File: config.mk
export PLATFORM = ihp-sg13g2
export DESIGN_NAME = lfsr_seq_gen
export DESIGN_NICKNAME = d
export VERILOG_FILES = /design/src/rtl/lfsr_seq_pkg.sv /design/src/rtl/lfsr_core.sv /design/src/rtl/lfsr_seq_gen.sv
export SDC_FILE = /design/constraint.sdc
export NUM_CORES = 1
export LEC_CHECK = 0
export ABC_CLOCK_PERIOD_IN_PS = 1500
export BUFFER_PORTS_ARGS = -buffer_cell sg13g2_buf_4
export CAP_MARGIN = 10
export CORE_ASPECT_RATIO = 0.7
export CORE_MARGIN = 24
export CORE_UTILIZATION = 30
export CTS_BUF_LIST = sg13g2_buf_4 sg13g2_buf_8
export DETAILED_ROUTE_END_ITERATION = 8
export GPL_TIMING_DRIVEN = 0
export HOLD_SLACK_MARGIN = 0.12
export PLACE_DENSITY = 0.48
export SKIP_CTS_REPAIR_TIMING = 1
export SLEW_MARGIN = 20
export SYNTH_ARGS = -nofsm -noshare
export SYNTH_HDL_FRONTEND = slang
export SYNTH_SLANG_ARGS = --single-unit
File: constraint.sdc
create_clock -name clk -period 1.5 [get_ports clk]
set_input_delay 0.15 -clock clk [delete_from_list [all_inputs] [get_ports clk]]
set_output_delay 0.15 -clock clk [all_outputs]
set_load 0.02 [all_outputs]
File: src/rtl/lfsr_seq_pkg.sv
// Shared types and helpers for the LFSR symbol-sequence generator.
package lfsr_seq_pkg;

  typedef enum logic [1:0] {StIdle, StGen, StReplay} state_e;

  localparam logic [3:0]  TAPS_W4  = 4'h9;
  localparam logic [7:0]  TAPS_W8  = 8'hB8;
  localparam logic [15:0] TAPS_W16 = 16'hB400;

  // Fibonacci shift-left step; callers truncate to their own register width.
  function automatic logic [31:0] lfsr_next(input logic [31:0] q, input logic [31:0] taps);
    return {q[30:0], ^(q & taps)};
  endfunction

endpackage

File: src/rtl/lfsr_core.sv
// LFSR register with load and step; never holds the all-zero lock-up state.
module lfsr_core
  import lfsr_seq_pkg::*;
#(
  parameter int unsigned      WIDTH = 8,
  parameter logic [WIDTH-1:0] TAPS  = TAPS_W8
) (
  input  logic             clk,
  input  logic             reset,
  input  logic             step,
  input  logic             load,
  input  logic [WIDTH-1:0] load_val,
  output logic [WIDTH-1:0] q
);

  logic [WIDTH-1:0] q_next;

  assign q_next = WIDTH'(lfsr_next(32'(q), 32'(TAPS)));

  // Zero on either path is replaced by 1 so the sequence can never stall.
  always_ff @(posedge clk or posedge reset) begin
    if (reset) begin
      q <= WIDTH'(1);
    end else if (load) begin
      q <= (load_val == '0) ? WIDTH'(1) : load_val;
    end else if (step) begin
      q <= (q_next == '0) ? WIDTH'(1) : q_next;
    end
  end

endmodule

File: src/rtl/lfsr_seq_gen.sv
// Memory-game symbol generator: LFSR-filled buffer with append and valid/ready replay.
module lfsr_seq_gen
  import lfsr_seq_pkg::*;
#(
  parameter int unsigned      WIDTH = 8,
  parameter logic [WIDTH-1:0] TAPS  = TAPS_W8,
  parameter int unsigned      SYM_W = 2,
  parameter int unsigned      DEPTH = 16,
  parameter int unsigned      LEN_W = 5
) (
  input  logic             clk,
  input  logic             reset,
  input  logic             seed_load,
  input  logic [WIDTH-1:0] seed,
  input  logic             gen_start,
  input  logic [LEN_W-1:0] gen_len,
  input  logic             append,
  input  logic             replay_start,
  input  logic             sym_ready,
  output logic             sym_valid,
  output logic [SYM_W-1:0] sym,
  output logic             sym_last,
  output logic [LEN_W-1:0] seq_len,
  output logic             busy,
  output logic             done,
  output logic             overflow,
  output logic [WIDTH-1:0] lfsr_q
);

  localparam int unsigned IDX_W = (DEPTH > 1) ? $clog2(DEPTH) : 1;

  state_e           state_q;
  logic [LEN_W-1:0] seq_len_q, target_q, rd_ptr_q;
  logic             sym_valid_q, sym_last_q, done_q, overflow_q;
  logic [SYM_W-1:0] sym_q;
  logic [SYM_W-1:0] sym_buf [DEPTH];

  logic             seed_take, gen_take, app_take, rep_take, lfsr_step, full;
  logic [LEN_W-1:0] gen_target, seq_len_inc, rd_ptr_inc;

  always_comb begin
    seed_take   = (state_q == StIdle) && seed_load;
    gen_take    = (state_q == StIdle) && !seed_load && gen_start && (gen_len != '0);
    app_take    = (state_q == StIdle) && !seed_load && !gen_start && append;
    rep_take    = (state_q == StIdle) && !seed_load && !gen_start && !append &&
                  replay_start && (seq_len_q != '0);
    // Idle free-run pauses on any cycle a command is accepted (incl. refused append).
    lfsr_step   = (state_q == StGen) ||
                  ((state_q == StIdle) && !(seed_take || gen_take || app_take || rep_take));
    gen_target  = (gen_len > LEN_W'(DEPTH)) ? LEN_W'(DEPTH) : gen_len;
    seq_len_inc = seq_len_q + 1'b1;
    rd_ptr_inc  = rd_ptr_q + 1'b1;
    full        = (seq_len_q == LEN_W'(DEPTH));
  end

  lfsr_core #(
    .WIDTH (WIDTH),
    .TAPS  (TAPS)
  ) u_lfsr_core (
    .clk      (clk),
    .reset    (reset),
    .step     (lfsr_step),
    .load     (seed_take),
    .load_val (seed),
    .q        (lfsr_q)
  );

  always_ff @(posedge clk) begin
    if (state_q == StGen) begin
      sym_buf[seq_len_q[IDX_W-1:0]] <= lfsr_q[SYM_W-1:0];
    end
  end

  always_ff @(posedge clk or posedge reset) begin
    if (reset) begin
      state_q     <= StIdle;
      seq_len_q   <= '0;
      target_q    <= '0;
      rd_ptr_q    <= '0;
      sym_valid_q <= 1'b0;
      sym_q       <= '0;
      sym_last_q  <= 1'b0;
      done_q      <= 1'b0;
      overflow_q  <= 1'b0;
    end else begin
      done_q     <= 1'b0;
      overflow_q <= 1'b0;
      unique case (state_q)
        StIdle: begin
          if (gen_take) begin
            seq_len_q <= '0;
            target_q  <= gen_target;
            state_q   <= StGen;
          end else if (app_take) begin
            if (full) begin
              overflow_q <= 1'b1;
            end else begin
              target_q <= seq_len_inc;
              state_q  <= StGen;
            end
          end else if (rep_take) begin
            rd_ptr_q    <= '0;
            sym_q       <= sym_buf[0];
            sym_last_q  <= (seq_len_q == LEN_W'(1));
            sym_valid_q <= 1'b1;
            state_q     <= StReplay;
          end
        end
        StGen: begin
          seq_len_q <= seq_len_inc;
          if (seq_len_inc == target_q) begin
            state_q <= StIdle;
            done_q  <= 1'b1;
          end
        end
        StReplay: begin
          if (sym_valid_q && sym_ready) begin
            if (sym_last_q) begin
              sym_valid_q <= 1'b0;
              done_q      <= 1'b1;
              state_q     <= StIdle;
            end else begin
              rd_ptr_q   <= rd_ptr_inc;
              sym_q      <= sym_buf[rd_ptr_inc[IDX_W-1:0]];
              sym_last_q <= (rd_ptr_inc == seq_len_q - 1'b1);
            end
          end
        end
        default: state_q <= StIdle;
      endcase
    end
  end

  assign sym_valid = sym_valid_q;
  assign sym       = sym_q;
  assign sym_last  = sym_last_q;
  assign seq_len   = seq_len_q;
  assign busy      = (state_q != StIdle);
  assign done      = done_q;
  assign overflow  = overflow_q;

endmodule

==> impl_metrics.py, run 1 <==
metrics = {
    "synthesis": {
        "syn_area_per_cell_um2": 18.20,
        "ys_warn_count": 1,
        "synthFlopType": "dfrbpq_1",
        "synth-seq-cells": 63,
        "yosysUniqueCellTypes": 32,
        "synth_comb_area_leader": "simple AND/OR/NAND/NOR gates",
        "synthTopCellsByArea": "dfrbpq_1, mux2_1, o21ai_1",
        "synth-xor-area-share_pct": 2.954,
        "muxShareOfSynthArea_pct": 17.75,
        "ys_seq_area_share_pct": 48.31,
        "synth_compound_area_share_pct": 8.832,
        "synth-simple-area-share_pct": 19.37,
        "synthCells": 351,
        "synth_top_area_share_pct": 48.31,
        "synth.largest_area_cell": "dfrbpq_1",
        "synth_area_um2": 6389,
    },
    "placement": {
        "dp_hpwl_mm": 10.91,
        "io_buffers": 39,
        "place_area_um2": 7317,
        "gp_congestion": 0.4909,
        "placedCellCount": 440,
    },
    "status": {
        "violations": "fanout limit",
        "run_status": "finished with violations",
    },
    "routing": {
        "drt_iter0_drc": 132,
        "drc_errors": 0,
        "wirelength_mm": 13.81,
        "post_drt_wl_per_cell_um": 29.95,
        "postRouteAntennaNets": 0,
        "post_drt_via_cell_ratio": 5.983,
        "firstDrtPassIters": 4,
        "vias": 2758,
    },
    "clock_network": {
        "root_buffer": "buf_8",
        "numCtsBuffers": 17,
        "cts_max_level": 4,
        "cts_tree": "done",
        "path_clk_slew_ps": 30,
        "cts.sinks": 63,
        "clock_latency_ps": 230,
        "clockBufferDepth": 2,
    },
    "final_layout": {
        "layout-drive-gt1-share_pct": 16.05,
        "area_delta_synth_final_pct": 22.49,
        "n_antenna_cell": 0,
        "stdcell_area_um2": 7826,
        "final_util_pct": 38.33,
        "final_nets": 482,
        "fin_cells": 461,
    },
    "floorplan": {
        "die_w_um": 222.4,
        "core_area_um2": 20420,
        "start_util_pct": 31.29,
        "rows": 31,
        "die_h_um": 170.1,
        "tapCellCount": 0,
        "pin_count": 40,
        "dieArea_um2": 37830,
    },
    "timing": {
        "finalSetupTns_ps": 0,
        "setup_viol": 0,
        "tightest_slew_ps": 324.2,
        "skew_ps": 3.077,
        "max_freq_mhz": 701.5,
        "period_share_pct": 95.04,
        "drv_fanout": 1,
        "hold_viol_final": 0,
        "finalCriticalPeriod_ps": 1426,
        "slew_violations": 0,
        "slew_headroom_pct": 87.07,
    },
    "pwr": {
        "pwr_density_cell_nw_per_um2": 929.4,
        "p_leak_uw": 0.8334,
        "peakVddDrop_mv": 15.38,
    },
    "global_route": {
        "grt_pass1_wl_mm": 20.98,
        "grt_max_degree": 17,
        "antenna_found_initial": 0,
        "grt.overflow.total": 0,
        "grt_pass1_vias": 2946,
        "grt_util_all_layers_pct": 5.101,
    },
    "min_path": {
        "hold_class": "primary input to register",
    },
    "run": {
        "cap_violations": 0,
    },
    "critical_path": {
        "crit_fanout": 8,
        "worstSetupStartpointType": "register",
        "path_class": "register to register",
        "arrival_ps": 1530,
        "worstSetupEndpointType": "register",
        "required_ps": 1610,
    },
}
[power breakdown]
part           switching (µW)  internal, µW
registers                 345          3250
clock network             468           824
logic                    1170          1210
total                    1980          5290
[placed cells by master, fill, tap and decap left out, types with 2 or more instances in the layout]
cell and count:
buf_4 40, o21ai_1 34, buf_1 28, and3_1 3
nand2b_1 10, dfrbpq_1 63, xnor2_1 9, a22oi_1 2
nand2_1 31, buf_8 20, nor2b_1 16, nor2_2 2
or3_1 2, xor2_1 4, nand3b_1 4, inv_1 8
nor2b_2 2, and4_1 2, nand3_1 15, or2_1 4
a21o_1 6, nand4_1 3, mux2_1 52, a21oi_1 10
buf_2 5, nor2_1 16, nor3_1 7, mux4_1 5
a221oi_1 4, and2_1 11, tiehi 32, nor4_1 5
[final timing paths]
path / start / endpoint / slack, ps / cells past startpoint
max in group asynchronous: reset / rd_ptr_q[0]$_DFFE_PP0P_ / 700 / 4
min reg2reg: sym_buf[2][0]$_DFFE_PP_ / sym_buf[2][0]$_DFFE_PP_ / 280 / 2
max reg2reg: seq_len[3]$_DFFE_PP0P_ / sym[1]$_DFFE_PP0P_ / 70 / 8
min in group asynchronous: reset / seq_len[0]$_DFFE_PP0P_ / 360 / 3
max: seq_len[3]$_DFFE_PP0P_ / sym[1]$_DFFE_PP0P_ / 70 / 8
min: gen_len[4] / target_q[4]$_DFFE_PP0P_ / 170 / 3
[state kept, by name, summed over array words and instances, names as in the netlist, 2 cells and up]
name and flops:
sym_buf 32, state_q 2, seq_len 5, target_q 5
u_lfsr_core.q 8, sym 2, rd_ptr_q 5
[kinds of logic after synthesis]
kind of cell / Yosys count
compound gates: 57
xor+xnor: 13
buf+inv: 23
flops: 63
mux: 57
other cells: 1
simple gates: 137
[cells in the mapped netlist, types with 5 or more instances]
library cell	instances
a21o_1	6
a21oi_1	11
and2_1	11
buf_1	15
dfrbpq_1	63
inv_1	7
mux2_1	52
mux4_1	5
nand2_1	32
nand2b_1	11
nand3_1	15
nor2_1	17
nor2b_1	17
nor3_1	7
nor4_1	5
o21ai_1	34
xnor2_1	9
[area by class of cell]
cell class	count	area [µm²]
fill	1273	12590
multi-input combinational	264	3146
sequential	63	3086
timing repair buffer	62	791.1
clock buffer	17	401.0
tie	32	232.2
buffer	15	125.2
inverter	7	38.10
clock inverter	1	5.443
[critical path: stages (launching register included)]
cell      delay [ps]
dfrbpq_1         190
buf_8             90
buf_2            120
nor4_2           140
buf_2            150
nand2b_1          90
a21oi_1          230
or2_1            160
mux2_1           160
[metal layers]
| layer | up-vias | wire length (µm) | part of all wire (%) | track usage (%) |
|---|---|---|---|---|
| Metal5 | - | 16 | 0.12 | 0 |
| Metal4 | 4 | 66 | 0.48 | 0 |
| Metal3 | 20 | 7279 | 53 | 9.897 |
| Metal2 | 1239 | 6444 | 47 | 10.51 |
| Metal1 | 1495 | - | - | - |
[stage by stage]
step / total power, µW / hold slack [ps] / setup WS, ps
2_1_floorplan: 5086 / 252.9 / 142.7
3_3_place_gp: 5902 / 272.1 / -145.0
3_5_place_dp: 5977 / 276.2 / -300.0
4_1_cts: 7302 / 85.63 / -311.0
5_1_grt: 7726 / 172.5 / -15.15
6_report: 7273 / 165.9 / 74.40
Note: power is estimated with default switching activity, not from simulation.
==> inputs of run 2 (changes only) <==
--- a/config.mk
+++ b/config.mk
@@ -5,11 +5,10 @@
 export SDC_FILE = /design/constraint.sdc
 export NUM_CORES = 1
 export LEC_CHECK = 0
-export ABC_CLOCK_PERIOD_IN_PS = 1500
+export ABC_CLOCK_PERIOD_IN_PS = 1600
 export BUFFER_PORTS_ARGS = -buffer_cell sg13g2_buf_4
 export CAP_MARGIN = 10
 export CORE_ASPECT_RATIO = 0.7
-export CORE_MARGIN = 24
 export CORE_UTILIZATION = 30
 export CTS_BUF_LIST = sg13g2_buf_4 sg13g2_buf_8
 export DETAILED_ROUTE_END_ITERATION = 8
==> constraint.sdc (replaced) <==
create_clock -name clk -period 1.6 [get_ports clk]
set_input_delay 0.16 -clock clk [delete_from_list [all_inputs] [get_ports clk]]
set_output_delay 0.16 -clock clk [all_outputs]
set_load 0.02 [all_outputs]
==> impl_metrics.py, run 2 (synthesis gave the netlist of run 1 again) <==
metrics = {
    "status": {
        "run_status": "finished with violations",
        "violations": "fanout limit",
    },
    "timing": {
        "drv_fanout": 1,
        "hold_viol_final": 0,
        "skew_ps": 6.109,
        "grt_setup_unrepaired": "false",
        "tightest_slew_ps": 379.5,
        "slew_violations": 0,
        "max_freq_mhz": 669.0,
        "setup_viol": 0,
        "slew_headroom_pct": 84.86,
        "finalCriticalPeriod_ps": 1495,
        "period_share_pct": 93.43,
    },
    "final_layout": {
        "final_common_cell": "dfrbpq_1",
        "nFillCells": 1286,
        "fin_cells": 462,
        "area_delta_synth_final_pct": 22.07,
        "largest_reg_flops": 32,
        "layout-drive-gt1-share_pct": 14.72,
        "stdcell_area_um2": 7798,
        "n_antenna_cell": 0,
        "final_nets": 483,
        "final_util_pct": 38.30,
        "multi_input_area_um2": 3132,
        "final-seq-area_um2": 3086,
        "final_cell_mix": "dfrbpq_1, mux2_1, buf_4",
    },
    "floorplan": {
        "die_h_um": 157.1,
        "pin_count": 40,
        "dieArea_um2": 32900,
        "core_area_um2": 20360,
        "rows": 31,
        "die_w_um": 209.4,
        "start_util_pct": 31.38,
        "tapCellCount": 0,
    },
    "critical_path": {
        "cp_slowest_stage_delay_ps": 240,
        "crit_slowest_cell": "mux4_1",
        "timing.rr.end": "sym[1]$_DFFE_PP0P_",
        "arrival_ps": 1610,
        "r2r_setup_slack_ps": 110,
        "crit_fanout": 8,
        "critical_path.cell_chain": "buf_1 -> buf_1 -> buf_1 -> a21oi_1 -> mux4_1 -> a221oi_1 -> mux2_1",
        "crit_start": "rd_ptr_q[2]$_DFFE_PP0P_",
        "worstSetupEndpointType": "register",
        "required_ps": 1710,
        "reg2reg_from": "rd_ptr_q[2]$_DFFE_PP0P_",
        "r2r_cells": 7,
        "crit_path_frequent_cell": "buf_1",
        "path_class": "register to register",
        "worstSetupStartpointType": "register",
        "crit_path_end": "sym[1]$_DFFE_PP0P_",
    },
    "placement": {
        "io_buffers": 39,
        "dp_hpwl_mm": 10.79,
        "gp_congestion": 0.5055,
        "place_area_um2": 7317,
        "placedCellCount": 440,
    },
    "global_route": {
        "grt.overflow.total": 0,
        "antenna_found_initial": 0,
        "grt_util_all_layers_pct": 5.947,
        "grt_pass1_wl_mm": 21.55,
        "grt_pass1_vias": 3140,
        "grt_max_degree": 17,
    },
    "clock_network": {
        "path_clk_slew_ps": 30,
        "clockBufferDepth": 2,
        "cts_max_level": 4,
        "root_buffer": "buf_8",
        "clock_latency_ps": 230,
        "numCtsBuffers": 17,
        "cts.sinks": 63,
        "cts_tree": "done",
    },
    "routing": {
        "post_drt_wl_per_cell_um": 29.70,
        "firstDrtPassIters": 4,
        "vias": 2800,
        "post_drt_via_cell_ratio": 6.061,
        "drt_iter0_drc": 189,
        "wirelength_mm": 13.72,
        "postRouteAntennaNets": 0,
        "drc_errors": 0,
    },
    "run": {
        "cap_violations": 0,
    },
    "min_path": {
        "min_path_cells": 3,
        "hold_class": "primary input to register",
    },
    "pwr": {
        "peakVddDrop_mv": 9.700,
        "pwr_density_cell_nw_per_um2": 876.4,
        "p_leak_uw": 0.8264,
    },
}
run 2: cell types whose count changed in the layout (fill, tap and decap cells not counted), sizes merged:
cell and change:
buf +1
run 2: worst min path at each step:
stage / start / end / slack, ps
final: gen_len[4] / target_q[4]$_DFFE_PP0P_ / 160
after global placement: sym_buf[6][0]$_DFFE_PP_ / sym_buf[6][0]$_DFFE_PP_ / 270
after CTS: gen_len[0] / target_q[0]$_DFFE_PP0P_ / 90
after floorplan: sym_buf[11][0]$_DFFE_PP_ / sym_buf[11][0]$_DFFE_PP_ / 260
after detailed placement: sym_buf[6][0]$_DFFE_PP_ / sym_buf[6][0]$_DFFE_PP_ / 280
after global routing: gen_len[4] / target_q[4]$_DFFE_PP0P_ / 170
run 2: final cells by class:
type / instances / share of cell area [%]
Multi-Input combinational cell: 264 / 40.16
Sequential cell: 63 / 39.58
Timing Repair Buffer: 62 / 9.888
Clock buffer: 17 / 5.142
Tie cell: 32 / 2.978
Buffer: 16 / 1.698
Inverter: 7 / 0.4886
Clock inverter: 1 / 0.06980
run 2: routing by layer:
metal   global-route usage (%)  up-vias  wire length [µm]
Metal1                       -     1491                 -
Metal2                   12.66     1298              6281
Metal3                   11.23       11              7399
Metal4                       0        0                40
Metal5                       0        -                 0
run 2: critical path, delay by kind of cell (launching register included):
kind,cells,cell delay [ps]
AOI/OAI and AO/OA,2,290
buffers and inverters,3,550
muxes,2,370
DFF,1,170
run 2: through the flow:
step | setup TNS, ps | hold slack [ps] | setup slack, ps | power, µW
floorplan | 0 | 262.2 | 242.7 | 4768
global placement | -171.8 | 272.6 | -27.97 | 5523
detailed placement | -1742 | 276.2 | -196.5 | 5608
CTS | -1976 | 94.75 | -229.5 | 6851
global route | 0 | 171.3 | 12.00 | 7233
finish | 0 | 160.0 | 105.2 | 6835
run 2: where the power goes:
| group | internal (µW) | switching (µW) |
|---|---|---|
| sequential | 3050 | 329 |
| combinational | 1130 | 1100 |
| clock | 772 | 453 |
